Note: the PDK is modified. The flow below ran on IHP SG13G2 with a modified .lib file, in which the cells' delays, pin capacitances and power were randomly rescaled. The results are therefore not those of the original IHP SG13G2. The other PDK files (.lef, .gds, wire RC) are unchanged.

**src/rtl/pipe_pkg.sv**
```systemverilog
// Shared encodings and instruction field positions for the EX/WB pipeline controller.
package pipe_pkg;

  typedef enum logic [1:0] {
    RUN   = 2'd0,
    STALL = 2'd1,
    FLUSH = 2'd2
  } state_t;

  localparam logic [1:0] OP_JMP = 2'b11;

  // Register fields sit at fixed low positions; the opcode is always the top two bits.
  localparam int RD_MSB = 5;
  localparam int RD_LSB = 3;
  localparam int RS_MSB = 2;
  localparam int RS_LSB = 0;

endpackage

```
**src/rtl/pipe_ctrl_if.sv**
```systemverilog
// Datapath-facing signal bundle of the pipeline controller.
interface pipe_ctrl_if #(
  parameter int INST_W = 8,
  parameter int CNT_W  = 16
);
  logic [INST_W-1:0] inst_code_ex;
  logic [INST_W-1:0] inst_code_wb;
  logic              RegWrite_wb;
  logic              stall_req;
  logic              pc_write;
  logic              ifid_write;
  logic              ifid_flush;
  logic              PCsrc;
  logic              RegWrite_ex;
  logic              Sel2;
  logic [1:0]        state;
  logic [CNT_W-1:0]  retired_cnt;

  modport master (
    output inst_code_ex, inst_code_wb, RegWrite_wb, stall_req,
    input  pc_write, ifid_write, ifid_flush, PCsrc, RegWrite_ex, Sel2, state, retired_cnt
  );

  modport slave (
    input  inst_code_ex, inst_code_wb, RegWrite_wb, stall_req,
    output pc_write, ifid_write, ifid_flush, PCsrc, RegWrite_ex, Sel2, state, retired_cnt
  );
endinterface

```
**src/rtl/pipe_ctrl_hazard_fwd.sv**
```systemverilog
// WB->EX forwarding detect: the WB destination matches the EX rs operand.
module hazard_fwd
  import pipe_pkg::*;
(
  input  logic       i_ex_valid,
  input  logic [1:0] i_op_ex,
  input  logic [2:0] i_rs_ex,
  input  logic [1:0] i_op_wb,
  input  logic [2:0] i_rd_wb,
  input  logic       i_regwrite_wb,
  output logic       o_sel2
);

  assign o_sel2 = i_ex_valid && i_regwrite_wb &&
                  (i_op_wb != OP_JMP) && (i_op_ex != OP_JMP) &&
                  (i_rd_wb == i_rs_ex);

endmodule

```
**src/rtl/pipe_ctrl.sv**
```systemverilog
// Sequencing controller for the two-stage EX/WB pipeline: jump flush, external
// stall, write-enable decode, forwarding select and retired-instruction count.
module pipe_ctrl
  import pipe_pkg::*;
#(
  parameter int INST_W       = 8,
  parameter int FLUSH_CYCLES = 1,
  parameter int CNT_W        = 16
) (
  input  logic       clk,
  input  logic       reset,
  pipe_ctrl_if.slave bus
);

  localparam logic [1:0] FLUSH_INIT = 2'(FLUSH_CYCLES - 1);

  state_t           r_state;
  state_t           w_next_state;
  logic             r_ex_valid;
  logic             w_next_ex_valid;
  logic [1:0]       r_flush_cnt;
  logic [1:0]       w_next_flush_cnt;
  logic [CNT_W-1:0] r_retired_cnt;

  logic [1:0] w_op_ex;
  logic [1:0] w_op_wb;
  logic       w_jmp;
  logic       w_wr;
  logic       w_pc_write;
  logic       w_ifid_write;
  logic       w_ifid_flush;
  logic       w_pcsrc;
  logic       w_regwrite_ex;
  logic       w_unused_bits;

  assign w_op_ex = bus.inst_code_ex[INST_W-1 -: 2];
  assign w_op_wb = bus.inst_code_wb[INST_W-1 -: 2];
  assign w_jmp   = r_ex_valid && (w_op_ex == OP_JMP);
  assign w_wr    = r_ex_valid && (w_op_ex != OP_JMP);

  // EX rd and WB rs take no part in control decisions.
  assign w_unused_bits = ^{bus.inst_code_ex[RD_MSB:RD_LSB], bus.inst_code_wb[RS_MSB:RS_LSB]};

  // NOTE: every always_comb output gets a default before the case so no path leaves it unassigned (no latches).
  always_comb begin
    w_next_state     = r_state;
    w_next_ex_valid  = r_ex_valid;
    w_next_flush_cnt = r_flush_cnt;
    w_pc_write       = 1'b1;
    w_ifid_write     = 1'b1;
    w_ifid_flush     = 1'b0;
    w_pcsrc          = 1'b1;
    w_regwrite_ex    = 1'b0;

    unique case (r_state)
      RUN: begin
        w_regwrite_ex = w_wr;
        w_pcsrc       = ~w_jmp;
        w_ifid_flush  = w_jmp;
        if (w_jmp) begin
          w_next_state     = FLUSH;
          w_next_flush_cnt = FLUSH_INIT;
          w_next_ex_valid  = 1'b0;
        end else begin
          w_next_ex_valid = 1'b1;
          if (bus.stall_req) w_next_state = STALL;
        end
      end
      STALL: begin
        w_pc_write   = 1'b0;
        w_ifid_write = 1'b0;
        if (!bus.stall_req) w_next_state = RUN;
      end
      FLUSH: begin
        if (r_flush_cnt == 2'd0) begin
          w_next_state    = RUN;
          w_next_ex_valid = 1'b1;
        end else begin
          w_next_flush_cnt = r_flush_cnt - 2'd1;
        end
      end
      default: w_next_state = RUN;
    endcase
  end

  // NOTE: sequential state uses non-blocking assignments so every register samples pre-edge values.
  always_ff @(posedge clk or negedge reset) begin
    if (!reset) begin
      r_state       <= RUN;
      r_ex_valid    <= 1'b0;
      r_flush_cnt   <= 2'd0;
      r_retired_cnt <= '0;
    end else begin
      r_state     <= w_next_state;
      r_ex_valid  <= w_next_ex_valid;
      r_flush_cnt <= w_next_flush_cnt;
      if (r_state == RUN && r_ex_valid) r_retired_cnt <= r_retired_cnt + CNT_W'(1);
    end
  end

  hazard_fwd u_hazard_fwd (
    .i_ex_valid    (r_ex_valid),
    .i_op_ex       (w_op_ex),
    .i_rs_ex       (bus.inst_code_ex[RS_MSB:RS_LSB]),
    .i_op_wb       (w_op_wb),
    .i_rd_wb       (bus.inst_code_wb[RD_MSB:RD_LSB]),
    .i_regwrite_wb (bus.RegWrite_wb),
    .o_sel2        (bus.Sel2)
  );

  assign bus.pc_write    = w_pc_write;
  assign bus.ifid_write  = w_ifid_write;
  assign bus.ifid_flush  = w_ifid_flush;
  assign bus.PCsrc       = w_pcsrc;
  assign bus.RegWrite_ex = w_regwrite_ex;
  assign bus.state       = r_state;
  assign bus.retired_cnt = r_retired_cnt;

endmodule

```
**src/flat_wrapper.sv**
```systemverilog
// flat-port wrapper written by rule: the top's interface ports become plain ports
module pipe_ctrl_flat import pipe_pkg::*;
#(
  parameter int INST_W       = 8,
  parameter int FLUSH_CYCLES = 1,
  parameter int CNT_W        = 16
)
  (clk, reset, bus_inst_code_ex, bus_inst_code_wb, bus_RegWrite_wb, bus_stall_req, bus_pc_write, bus_ifid_write, bus_ifid_flush, bus_PCsrc, bus_RegWrite_ex, bus_Sel2, bus_state, bus_retired_cnt);
  pipe_ctrl_if #(.INST_W(INST_W), .CNT_W(CNT_W)) bus_i ();
  input  logic clk;
  input  logic reset;
  input wire logic [$bits(bus_i.inst_code_ex)-1:0] bus_inst_code_ex;
  input wire logic [$bits(bus_i.inst_code_wb)-1:0] bus_inst_code_wb;
  input wire logic [$bits(bus_i.RegWrite_wb)-1:0] bus_RegWrite_wb;
  input wire logic [$bits(bus_i.stall_req)-1:0] bus_stall_req;
  output wire logic [$bits(bus_i.pc_write)-1:0] bus_pc_write;
  output wire logic [$bits(bus_i.ifid_write)-1:0] bus_ifid_write;
  output wire logic [$bits(bus_i.ifid_flush)-1:0] bus_ifid_flush;
  output wire logic [$bits(bus_i.PCsrc)-1:0] bus_PCsrc;
  output wire logic [$bits(bus_i.RegWrite_ex)-1:0] bus_RegWrite_ex;
  output wire logic [$bits(bus_i.Sel2)-1:0] bus_Sel2;
  output wire logic [$bits(bus_i.state)-1:0] bus_state;
  output wire logic [$bits(bus_i.retired_cnt)-1:0] bus_retired_cnt;
  assign bus_i.inst_code_ex = bus_inst_code_ex;
  assign bus_i.inst_code_wb = bus_inst_code_wb;
  assign bus_i.RegWrite_wb = bus_RegWrite_wb;
  assign bus_i.stall_req = bus_stall_req;
  assign bus_pc_write = bus_i.pc_write;
  assign bus_ifid_write = bus_i.ifid_write;
  assign bus_ifid_flush = bus_i.ifid_flush;
  assign bus_PCsrc = bus_i.PCsrc;
  assign bus_RegWrite_ex = bus_i.RegWrite_ex;
  assign bus_Sel2 = bus_i.Sel2;
  assign bus_state = bus_i.state;
  assign bus_retired_cnt = bus_i.retired_cnt;
  pipe_ctrl #(.INST_W(INST_W), .FLUSH_CYCLES(FLUSH_CYCLES), .CNT_W(CNT_W)) u_core (.clk(clk), .reset(reset), .bus(bus_i));
endmodule
```
**config.mk**
```make
export PLATFORM = ihp-sg13g2
export DESIGN_NAME = pipe_ctrl_flat
export DESIGN_NICKNAME = d
export VERILOG_FILES = /design/src/rtl/pipe_pkg.sv /design/src/rtl/pipe_ctrl_if.sv /design/src/rtl/pipe_ctrl_hazard_fwd.sv /design/src/rtl/pipe_ctrl.sv /design/src/flat_wrapper.sv
export SDC_FILE = /design/constraint.sdc
export NUM_CORES = 1
export LEC_CHECK = 0
export BUFFER_PORTS_ARGS = -buffer_cell sg13g2_buf_2
export CORE_MARGIN = 20
export CORE_UTILIZATION = 36
export CTS_CLUSTER_SIZE = 4
export DETAILED_ROUTE_END_ITERATION = 8
export LIB_FILES = /design/modified/sg13g2_stdcell_typ_1p20V_25C.lib
export PLACE_DENSITY = 0.64
export SLEW_MARGIN = 20
export SYNTH_ARGS = -nofsm -noshare
export SYNTH_HDL_FRONTEND = slang
export SYNTH_SLANG_ARGS = --single-unit
```
**constraint.sdc**
```tcl
create_clock -name clk -period 0.9 [get_ports clk]
set_input_delay 0 -clock clk [delete_from_list [all_inputs] [get_ports clk]]
set_output_delay 0 -clock clk [all_outputs]
set_load 0.1 [all_outputs]
```
**ihp-sg13g2_excerpts/config.mk**
```make
# Excerpt of ihp-sg13g2/config.mk
# The design's config.mk overrides what is set with ?=.
export DONT_USE_CELLS += \
sg13g2_lgcp_1 \
sg13g2_sighold \
sg13g2_slgcp_1 \
sg13g2_dfrbp_2
export IO_PLACER_V ?= Metal2
export IO_PLACER_H ?= Metal3
export CORE_MARGIN ?= 17.5
export PLACE_DENSITY ?= 0.65
export MIN_ROUTING_LAYER    ?= Metal2
export MAX_ROUTING_LAYER    ?= Metal5
```
**ihp-sg13g2_excerpts/tech.lef**
```lef
# Excerpt of ihp-sg13g2/lef/sg13g2_tech.lef
LAYER Metal1
  TYPE ROUTING ;
  DIRECTION HORIZONTAL ;
  PITCH 0.42 ;
  WIDTH 0.16 ;
END Metal1
LAYER Metal2
  TYPE ROUTING ;
  DIRECTION VERTICAL ;
  PITCH 0.48 ;
  WIDTH 0.20 ;
END Metal2
LAYER Metal3
  TYPE ROUTING ;
  DIRECTION HORIZONTAL ;
  PITCH 0.42 ;
  WIDTH 0.20 ;
END Metal3
LAYER Metal4
  TYPE ROUTING ;
  DIRECTION VERTICAL ;
  PITCH 0.48 ;
  WIDTH 0.20 ;
END Metal4
LAYER Metal5
  TYPE ROUTING ;
  DIRECTION HORIZONTAL ;
  PITCH 0.42 ;
  WIDTH 0.20 ;
END Metal5
# Excerpt of ihp-sg13g2/lef/sg13g2_stdcell.lef
SITE CoreSite
  CLASS CORE ;
  SIZE 0.48 BY 3.78 ;
END CoreSite
```
**ihp-sg13g2_excerpts/setRC.tcl**
```tcl
# Excerpt of ihp-sg13g2/setRC.tcl
# kohm/um and pF/um, for estimates until the routed wires are extracted.
set_layer_rc -layer Metal2 -resistance 2.53519E-03 -capacitance 1.69121E-04
set_layer_rc -layer Metal3 -resistance 1.54329E-03 -capacitance 1.82832E-04
set_layer_rc -layer Metal4 -resistance 6.31424E-04 -capacitance 1.66454E-04
set_layer_rc -layer Metal5 -resistance 6.84051E-04 -capacitance 8.57431E-05
set_wire_rc -signal -resistance 2.07259E-03 -capacitance 1.73072E-04
set_wire_rc -clock -resistance 2.48603E-03 -capacitance 1.44812E-04
```
**ihp-sg13g2_excerpts/modified/cells.lib**
```liberty
/* modified .lib (not the original values) */
/* Excerpt of the modified library that the flow read. It holds, for a selection of cell families,
   the type with the most total area after synthesis. Some cells of the worst setup path after
   synthesis are included. Delay tables are given for some arcs of that path, cut to the rows and
   columns near its slews and loads. Where several tables fit an arc's edges, the slowest sets its
   delay; tables that set no delay on this path are left out. The other tables are samples, cut to
   their first index points. Other cells, attributes and tables are omitted. */
/* /design/modified/sg13g2_stdcell_typ_1p20V_25C.lib (modified) */
library (sg13g2_stdcell_typ_1p20V_25C) {
  delay_model : table_lookup;
  capacitive_load_unit (1,pf);
  leakage_power_unit : "1pW";
  time_unit : "1ns";
  voltage_unit : "1V";
  nom_voltage : 1.2;
  power_lut_template (POWER_7x7ds1) {
    variable_1 : input_transition_time;
    variable_2 : total_output_net_capacitance;
  }
  lu_table_template (TIMING_DELAY_7x7ds1) {
    variable_1 : input_net_transition;
    variable_2 : total_output_net_capacitance;
  }
  power_lut_template (passive_POWER_7x1ds1) {
    variable_1 : input_transition_time;
  }
  cell (sg13g2_a22oi_1) {
    area : 10.8486;
    cell_leakage_power : 230.516;
    pin (Y) {
      direction : "output";
      function : "!((A1*A2)+(B1*B2))";
      timing () {
        related_pin : "A1";
        timing_sense : negative_unate;
        timing_type : combinational;
        cell_rise (TIMING_DELAY_7x7ds1) {
          index_1 ("0.0186, 0.0966");
          index_2 ("0.001, 0.0234");
          values ( \
            "0.0519123, 0.178128", \
            "0.0787469, 0.210102" \
          );
        }
      }
    }
    pin (A1) {
      direction : "input";
      capacitance : 0.00304154;
    }
    pin (A2) {
      direction : "input";
      capacitance : 0.00303378;
    }
    pin (B1) {
      direction : "input";
      capacitance : 0.00297711;
    }
    pin (B2) {
      direction : "input";
      capacitance : 0.00295508;
    }
  }
  cell (sg13g2_and4_1) {
    area : 14.5152;
    cell_leakage_power : 179.253;
    pin (X) {
      direction : "output";
      function : "(A*B*C*D)";
      timing () {
        related_pin : "A";
        timing_sense : positive_unate;
        timing_type : combinational;
        cell_rise (TIMING_DELAY_7x7ds1) {
          index_1 ("0.0186, 0.0966, 0.174");
          index_2 ("0.001, 0.0234");
          values ( \
            "0.112645, 0.194683", \
            "0.142421, 0.225139", \
            "0.166741, 0.250366" \
          );
        }
      }
    }
    pin (A) {
      direction : "input";
      capacitance : 0.00187212;
    }
    pin (B) {
      direction : "input";
      capacitance : 0.00197167;
    }
    pin (C) {
      direction : "input";
      capacitance : 0.00196804;
    }
    pin (D) {
      direction : "input";
      capacitance : 0.00197433;
    }
  }
  cell (sg13g2_buf_8) {
    area : 23.5872;
    cell_leakage_power : 761.959;
    pin (X) {
      direction : "output";
      function : "A";
      timing () {
        related_pin : "A";
        timing_sense : positive_unate;
        timing_type : combinational;
        cell_rise (TIMING_DELAY_7x7ds1) {
          index_1 ("0.0186, 0.0966, 0.174");
          index_2 ("0.001, 0.1872, 0.312");
          values ( \
            "0.0480485, 0.110691, 0.148417", \
            "0.0805635, 0.144218, 0.181815", \
            "0.101717, 0.16706, 0.204577" \
          );
        }
      }
    }
    pin (A) {
      direction : "input";
      capacitance : 0.00728091;
    }
  }
  cell (sg13g2_dfrbpq_1) {
    area : 48.9888;
    cell_leakage_power : 673.881;
    pin (Q) {
      direction : "output";
      function : "IQ";
      timing () {
        related_pin : "CLK";
        timing_sense : non_unate;
        timing_type : rising_edge;
        cell_fall (TIMING_DELAY_7x7ds1) {
          index_1 ("0.0186, 0.0966");
          index_2 ("0.039, 0.0648, 0.108, 0.18");
          values ( \
            "0.302226, 0.373065, 0.491602, 0.688762", \
            "0.349188, 0.419989, 0.538339, 0.73607" \
          );
        }
      }
    }
    pin (CLK) {
      direction : "input";
      capacitance : 0.0026312;
      internal_power () {
        rise_power (passive_POWER_7x1ds1) {
          index_1 ("0.0186, 0.0966, 0.174");
          values ( \
            "0.0129248, 0.0124728, 0.0125037" \
          );
        }
      }
    }
    pin (D) {
      direction : "input";
      capacitance : 0.00134864;
    }
    pin (RESET_B) {
      direction : "input";
      capacitance : 0.00483233;
    }
    ff (IQ,IQN) {
      clear : "RESET_B'";
      clocked_on : "CLK";
      next_state : "D";
    }
  }
  cell (sg13g2_inv_1) {
    area : 5.4432;
    cell_leakage_power : 61.1131;
    pin (Y) {
      direction : "output";
      function : "!(A)";
      timing () {
        related_pin : "A";
        timing_sense : negative_unate;
        timing_type : combinational;
        cell_fall (TIMING_DELAY_7x7ds1) {
          index_1 ("1.263, 2.5074");
          index_2 ("0.0648, 0.108");
          values ( \
            "0.487931, 0.632009", \
            "0.680048, 0.879417" \
          );
        }
      }
    }
    pin (A) {
      direction : "input";
      capacitance : 0.0028101;
    }
  }
  cell (sg13g2_nand2b_2) {
    area : 14.5152;
    pin (Y) {
      direction : "output";
      function : "!(!A_N*B)";
      timing () {
        related_pin : "A_N";
        timing_sense : positive_unate;
        timing_type : combinational;
        cell_fall (TIMING_DELAY_7x7ds1) {
          index_1 ("0.174, 0.3294, 0.6408");
          index_2 ("0.001, 0.0468, 0.078");
          values ( \
            "0.185674, 0.317582, 0.401146", \
            "0.234012, 0.369022, 0.452676", \
            "0.300354, 0.442781, 0.526578" \
          );
        }
      }
    }
    pin (A_N) {
      direction : "input";
      capacitance : 0.00200171;
    }
    pin (B) {
      direction : "input";
      capacitance : 0.00511025;
    }
  }
  cell (sg13g2_nand4_1) {
    area : 10.8864;
    cell_leakage_power : 112.633;
    pin (Y) {
      direction : "output";
      function : "!(A*B*C*D)";
      internal_power () {
        related_pin : "D";
        rise_power (POWER_7x7ds1) {
          index_1 ("0.0186, 0.0966, 0.174");
          index_2 ("0.001, 0.0234");
          values ( \
            "0.00348101, 0.0034251", \
            "0.00317944, 0.00330102", \
            "0.0032132, 0.003218" \
          );
        }
      }
    }
    pin (A) {
      direction : "input";
      capacitance : 0.00261264;
    }
    pin (B) {
      direction : "input";
      capacitance : 0.00273941;
    }
    pin (C) {
      direction : "input";
      capacitance : 0.00275645;
    }
    pin (D) {
      direction : "input";
      capacitance : 0.0027294;
    }
  }
  cell (sg13g2_nor2_1) {
    area : 7.2576;
    cell_leakage_power : 78.7773;
    pin (Y) {
      direction : "output";
      function : "!(A+B)";
    }
    pin (A) {
      direction : "input";
      capacitance : 0.00231092;
    }
    pin (B) {
      direction : "input";
      capacitance : 0.00221849;
    }
  }
  cell (sg13g2_nor3_1) {
    area : 9.072;
    pin (Y) {
      direction : "output";
      function : "!(A+B+C)";
      timing () {
        related_pin : "C";
        timing_sense : negative_unate;
        timing_type : combinational;
        cell_rise (TIMING_DELAY_7x7ds1) {
          index_1 ("0.0186, 0.0966");
          index_2 ("0.108, 0.18, 0.3");
          values ( \
            "1.04517, 1.70599, 2.80578", \
            "1.07879, 1.7387, 2.83925" \
          );
        }
      }
    }
    pin (A) {
      direction : "input";
      capacitance : 0.00228834;
    }
    pin (B) {
      direction : "input";
      capacitance : 0.00229692;
    }
    pin (C) {
      direction : "input";
      capacitance : 0.00220306;
    }
  }
  cell (sg13g2_o21ai_1) {
    area : 9.072;
    cell_leakage_power : 177.296;
    pin (Y) {
      direction : "output";
      function : "!((A1+A2)*B1)";
      timing () {
        related_pin : "B1";
        timing_sense : negative_unate;
        timing_type : combinational;
        when : "(!A1 * A2)";
        cell_rise (TIMING_DELAY_7x7ds1) {
          index_1 ("0.3294, 0.6408");
          index_2 ("0.001, 0.0234");
          values ( \
            "0.0553774, 0.166687", \
            "0.0716061, 0.226501" \
          );
        }
      }
    }
    pin (A1) {
      direction : "input";
      capacitance : 0.00266352;
    }
    pin (A2) {
      direction : "input";
      capacitance : 0.00263907;
    }
    pin (B1) {
      direction : "input";
      capacitance : 0.00253561;
    }
  }
  cell (sg13g2_xnor2_1) {
    area : 14.5152;
    cell_leakage_power : 218.139;
    pin (Y) {
      direction : "output";
      function : "!(A^B)";
      timing () {
        related_pin : "A";
        timing_sense : non_unate;
        timing_type : combinational;
        cell_rise (TIMING_DELAY_7x7ds1) {
          index_1 ("0.0186, 0.0966, 0.174");
          index_2 ("0.001, 0.0234, 0.039");
          values ( \
            "0.0375333, 0.128626, 0.190679", \
            "0.0565371, 0.150822, 0.213127", \
            "0.0683426, 0.169993, 0.232836" \
          );
        }
      }
      internal_power () {
        related_pin : "B";
        rise_power (POWER_7x7ds1) {
          index_1 ("0.0186, 0.0966, 0.174");
          index_2 ("0.001, 0.0234, 0.039");
          values ( \
            "0.0103411, 0.0102981, 0.0100635", \
            "0.00990271, 0.0101077, 0.0100579", \
            "0.00990996, 0.0101258, 0.0100543" \
          );
        }
      }
    }
    pin (A) {
      direction : "input";
      capacitance : 0.00393525;
    }
    pin (B) {
      direction : "input";
      capacitance : 0.00356182;
    }
  }
}
```
Results with the modified .lib:
# [After elaboration in Yosys (flattened, before gate mapping)]
# Index checks and enable logic that the tools add are counted.
# W data, S select, Z words.
[totals] regBits=21 output_inout_bits=24 word_cells=46
[op_classes] add_sub_neg=2 n_eq_ne=11 n_mux=15 n_bitwise=1 n_reduce_logical=13
[op_table] operator="$add A16 B1 Y16 const B" n=1
[op_table] operator="$mux W2" n=6
[op_table] operator="$ne A2 B2 Y1 const B" n=4
[op_table] operator="$logic_and A1 B1 Y1" n=7
[op_table] operator="$mux W1" n=6
[op_table] operator="$pmux W2 S3" n=1
[op_table] operator="$reduce_and A3 Y1" n=2
[op_table] operator="$eq A2 B2 Y1 const B" n=2
[op_table] operator="$logic_not A2 Y1" n=2
[op_table] operator="$ne A2 B1 Y1 const B" n=2
[op_table] operator="$pmux W2 S2" n=1
[op_table] operator="$eq A3 B3 Y1" n=1
[op_table] operator="$ne A3 B2 Y1 const B" n=1
[op_table] operator="$eq A2 B1 Y1 const B" n=1
[op_table] operator="$pmux W1 S2" n=1
[op_table] operator="$reduce_and A2 Y1" n=1
[op_table] operator="$reduce_bool A2 Y1" n=1
[op_table] operator="$sub A2 B1 Y2 const B" n=1
[op_table] operator="$not A1 Y1" n=1

# [Depth between registers and ports, before layout]
[logic_depth] depth_word=4 mapped_depth=5

# [Hierarchy]
# From an unflattened synthesis, not the netlist that was laid out.
[hier_totals] cells_unflattened=93 hier_area_um2=1765.4
[modules_own_cells] module="pipe_ctrl" instances=1 cells_each=85 area_per_inst_um2=1674.7
[modules_own_cells] module="hazard_fwd" instances=1 cells_each=8 area_per_inst_um2=90.7

# [Worst setup path after synthesis]
# Ideal clock, no wire load.
[synth_timing] path_type="flip-flop to flip-flop" start="register u_core.r_state[0] (netlist: u_core.bus.state[0])" end="register u_core.r_state[1] (netlist: u_core.bus.state[1])" setup_ps=158 arrival_ps=2559 slack_ps=-1818 path_stages_with_launch=5 n_path_buf=0 path_cell_list="dfrbpq_1 > nand2b_2 > nor3_1 > inv_1 > o21ai_1"
[synth_between] elab_chain_cells=3 elab_cells_between_ends=8 classes_between="eq/ne (5); mux (1); reduce/logical (2)"
[synth_rtl] item="from (decl)" line_no="pipe_ctrl.sv:17" rtl="state_t r_state;"
[synth_rtl] item="from (signal assigned)" line_no="pipe_ctrl.sv:94" rtl="r_state <= w_next_state;"
[synth_rtl] item="$eq A2 B1 Y1, or another cell as far along" line_no="pipe_ctrl.sv:55" rtl="unique case (r_state)"
[synth_rtl] item="$ne A2 B2 Y1 (no line), or another cell as far along"
[synth_rtl] item="$reduce_and A3 Y1 (no line)"
# Several ways; a longest one is shown, not always the timed one.
# A chain may end at the register's enable or synchronous reset.

# [Worst setup path in the final report]
[layout_timing] start="register u_core.r_state[0] (netlist: u_core.bus.state[0])" end="register u_core.r_retired_cnt[5] (netlist: u_core.bus.retired_cnt[5])"
[layout_between] elab_chain_cells=2
[layout_rtl] item="$logic_not A2 Y1" line_no="pipe_ctrl.sv:97" rtl="if (r_state == RUN && r_ex_valid) r_retired_cnt <= r_retired_cnt + CNT_W'(1);"
[layout_rtl] item="$logic_and A1 B1 Y1" line_no="pipe_ctrl.sv:97"
[layout_rtl] item="to (signal assigned)" line_no="pipe_ctrl.sv:97"
[layout_rtl] item="to (decl)" line_no="pipe_ctrl.sv:23" rtl="logic [CNT_W-1:0] r_retired_cnt;"
# No other way between the ends.

# [Cells and area after synthesis, for the excerpt's cell types]
[synth_cell_usage] lib_cell="dfrbpq_1" n=21 area_um2=1028.8
[synth_cell_usage] lib_cell="xnor2_1" n=16 area_um2=232.2
[synth_cell_usage] lib_cell="nand4_1" n=7 area_um2=76.2
[synth_cell_usage] lib_cell="nor2_1" n=5 area_um2=36.3
[synth_cell_usage] lib_cell="o21ai_1" n=4 area_um2=36.3
[synth_cell_usage] lib_cell="inv_1" n=6 area_um2=32.7
[synth_cell_usage] lib_cell="and4_1" n=2 area_um2=29.0
[synth_cell_usage] lib_cell="nor3_1" n=3 area_um2=27.2
[synth_cell_usage] lib_cell="buf_8" n=1 area_um2=23.6
[synth_cell_usage] lib_cell="nand2b_2" n=1 area_um2=14.5
[synth_cell_usage] lib_cell="a22oi_1" n=1 area_um2=10.8
[synth_cell_usage] lib_cell="other types (9)" n=25 area_um2=234.1
[synth_cell_usage] lib_cell="all cells" n=92 area_um2=1781.7

# [Worst setup path after synthesis, arc by arc]
# Ideal clock, no wire load.
[synth_path_start] path_type="flip-flop to flip-flop" launch_clk_at_ns=0.0000
[synth_arcs] lib_cell="dfrbpq_1" arc="CLK->Q" edge_in_out="rise->fall" input_slew_ns=0.0000 output_load_pF=0.1074 cell_delay_ns=0.4788
[synth_arcs] lib_cell="nand2b_2" arc="A_N->Y" edge_in_out="fall->fall" input_slew_ns=0.4084 output_load_pF=0.0108 cell_delay_ns=0.2800
[synth_arcs] lib_cell="nor3_1" arc="C->Y" edge_in_out="fall->rise" input_slew_ns=0.0701 output_load_pF=0.1102 cell_delay_ns=1.0873
[synth_arcs] lib_cell="inv_1" arc="A->Y" edge_in_out="rise->fall" input_slew_ns=1.4421 output_load_pF=0.1025 cell_delay_ns=0.6481
[synth_arcs] lib_cell="o21ai_1" arc="B1->Y" edge_in_out="fall->rise" input_slew_ns=0.4774 output_load_pF=0.0013 cell_delay_ns=0.0651
[synth_capture] arrival_ns=2.5593 required_ns=0.7417 slack_ns=-1.8176

Results with the modified .lib:
==> results.md <==
* Outcome: finished with violations
* Violated checks: setup timing
* CP required at 0.92 ns
* Data arrival time of the worst path at between 1 and 1.5 ns
* ANT cells at 0
* Setup TNS at -0.776 ns
* Vias at between 800 and 900
* Max-slew headroom at 92.5%
* Clk root buf: buf_4
* Yosys warns at 1
* Critical Path Source: u_core.bus.state[0]
* Avg Inst Size Synth at around 19 sq um
* Clock sinks at 21
* Antenna-violating nets left at 0
* Skew-Pair Late Insertion Delay at about 0.16 ns
* Vias in the first global route at slightly above 900
* Max-fanout violation count at 0
* Largest net degree at the start of global routing at 9
* CTS tree: built
* Final worst slack at -0.0998 ns
* Sequential group share of total power at ~51%
* Tightest Hold Check Type: in -> async
* Filler cells at around 260
* Layout cell share with drive strength beyond 1 at around 45%
* H-tree depth at 2
* Startpoint Class: flip-flop
* Tap cells at 0
* Top achievable clock speed at between 1000 and 1500 MHz
* Sw frac at between 20 and 30%
* GRT Util Overall at around 4.5%
* Core Area at 0.00450 sq mm
* Sequential element share of the synthesized area at 57.7%
* Cell Area, Placed at around 0.0023 sq mm
* Final setup skew at 0.00273 ns
* Peak VDD IR at 15.8 mV
* Max clock buf depth at 2
* Die ar. at between 0.01 and 0.015 sq mm
* RSZ-0062 raised after global routing: yes
* Total leakage power at approximately 200 nW
* Syn Nets at around 110
* Hpwl dp at roughly 3000 um
* Sw power at around 1.0 mW
* Vias per inst at approximately 5.2
* Kind of critical path: reg -> reg
* RD Place Congestion at 0.492
* Average wire per standard cell at around 24 um
* Die H at about 110 um
* Initial antenna violation count at 0
* Worst slew pin tran at roughly 0.19 ns
* Total Wirelength at roughly 4000 um
* Internal power at 2.45 mW
* Final hold slack at ~0.057 ns
* RR Startpoint: u_core.bus.state[0]
* First-pass GRT wire length at a little under 6000 um
* Hold Violations, Final at 0
* Final Max Tran Viols at 0
* PwrDens at roughly 1300 mW/mm^2
* IO Count at 44
* Min Tclk post-route at 1.00 ns
* Clock share of power at between 10% and 20%
* # setup viols final at 17
* Initial Util at between 30% and 40%
* Nets at 186
* Clock-pin slew on the worst setup and hold paths at 0.04 ns
* DR iter-0 viols at 44
* DRT Pass-1 Iters at 5
* Share of the clock period used by the worst path at 111%
* FF+latch count, synth at 21
* Fin area at 0.00262 sq mm
* Distinct cells, synth at 20
* Crit path max fanout at 6
* Comb pwr share at about a third
* DRC viols at 0
* Max Cap Viol at 0
* Row count at 17
* Syn-to-layout area delta at 47.0%
* Die X at about 110 um
* Congestion Overflow GR at 0
* Cts bufs inserted at 5
* Port buffer count at 37
* Post-Syn Area at roughly 0.0018 sq mm
* Mapped Cells at just over 90
* CP endpoint kind: flip-flop
[state kept, by name, indices dropped and copies added (netlist names)]
signal                  flops
u_core.r_ex_valid           1
u_core.bus.retired_cnt     16
u_core.r_flush_cnt          2
u_core.bus.state            2
[cell families after synthesis]
logic type                count (synthesis)  synth area share (%)
and+or+nand+nor                          38                  20.4
DFF                                      21                  57.7
xor gates and xnor gates                 18                  14.7
buffers and inverters                     9                  4.07
AOI/OAI and AO/OA                         6                  3.15
[metal layers]
layer / vias to the layer above / GRT usage (%) / wire [um]
Metal1: 475 / - / -
Metal3: 11 / 6.18 / 1380
Metal2: 374 / 12.8 / 2510
Metal5: - / 0 / 6
Metal4: 2 / 0 / 63
[worst paths after layout]
kind | cells after the start | slack, ns | endpoint
min in group clk | 4 | 0.16 | u_core.bus.state[0]
min | 1 | 0.06 | u_core.r_flush_cnt[1]
max reg2reg | 7 | -0.1 | u_core.bus.retired_cnt[5]
min reg2reg | 1 | 0.31 | u_core.bus.retired_cnt[15]
max in group asynchronous | 2 | 0.59 | u_core.bus.retired_cnt[15]
max | 7 | -0.1 | u_core.bus.retired_cnt[5]
[power groups by stage]
stage | combinational [mW] | sequential, mW | clock (mW)
3_3_place_gp | 1.11 | 1.79 | 0
3_5_place_dp | 1.12 | 1.79 | 0
2_1_floorplan | 0.288 | 2.32 | 0
5_1_grt | 1.29 | 1.79 | 0.536
4_1_cts | 1.17 | 1.78 | 0.504
6_report | 1.22 | 1.78 | 0.491
[worst max-delay path: stages (launching register included)]
cell and delay, ns:
dfrbpq_2 0.22, nand2b_2 0.13, nor4_2 0.14, buf_2 0.12, buf_2 0.07, buf_8 0.06, nand2_2 0.05, xnor2_1 0.07
[stage by stage]
| stage | worst slack [ns] | power (mW) | std cells | util, % |
|---|---|---|---|---|
| CTS | -0.0982 | 3.45 | 163 | 55.8 |
| global route | -0.160 | 3.61 | 167 | 58.2 |
| finish | -0.0998 | 3.49 | 167 | 58.2 |
| global placement | -0.0652 | 2.90 | 152 | 51.7 |
| floorplan | -0.766 | 2.60 | 92 | - |
| detailed placement | -0.0856 | 2.91 | 152 | 51.7 |
[cell usage in the layout, fill, tap and decap left out, types with 3 or more instances in the layout]
cell / Yosys / final
buf_1: 1 / 23
buf_4: 0 / 7
nand4_1: 7 / 7
dfrbpq_1: 21 / 8
nand2_1: 8 / 5
inv_1: 6 / 8
nand2_2: 0 / 3
buf_2: 1 / 39
xnor2_1: 16 / 16
dfrbpq_2: 0 / 13
buf_8: 1 / 3
o21ai_1: 4 / 4
nor2_1: 5 / 4
nand3_1: 6 / 6
[synth_stat cells]
| cell | instances | share of area (%) |
|---|---|---|
| buf_2 | 1 | 0.51 |
| nand3_1 | 6 | 3.1 |
| nand2b_2 | 1 | 0.81 |
| nand4_1 | 7 | 4.3 |
| and4_1 | 2 | 1.6 |
| buf_8 | 1 | 1.3 |
| dfrbpq_1 | 21 | 58 |
| nor3_1 | 3 | 1.5 |
| o21ai_1 | 4 | 2.0 |
| a22oi_1 | 1 | 0.61 |
| inv_1 | 6 | 1.8 |
| xnor2_1 | 16 | 13 |
| nand2b_1 | 2 | 1.0 |
| and2_1 | 3 | 1.5 |
| xor2_1 | 2 | 1.6 |
| nand2_1 | 8 | 3.3 |
| nor2_1 | 5 | 2.0 |
| nor4_2 | 1 | 1.2 |
| buf_1 | 1 | 0.41 |
| a21oi_1 | 1 | 0.51 |
[cell type report]
type	count	area (sq um)	area share, %
flip-flops and latches	21	1050	40.2
clock inverters	3	16.3	0.623
clock buffers	5	72.6	2.77
multi-input cells	62	713	27.2
repair buffers	70	728	27.8
inverters	6	38.1	1.45
[repair_timing]
action,CTS,global route
setup buffers,2,6
endpoints found under the hold margin,1,0
resized for setup,10,11
hold buffers,1,0
setup endpoints to repair,16,23
pin swaps,5,7
No activity file was read; power rests on OpenSTA's default activity.
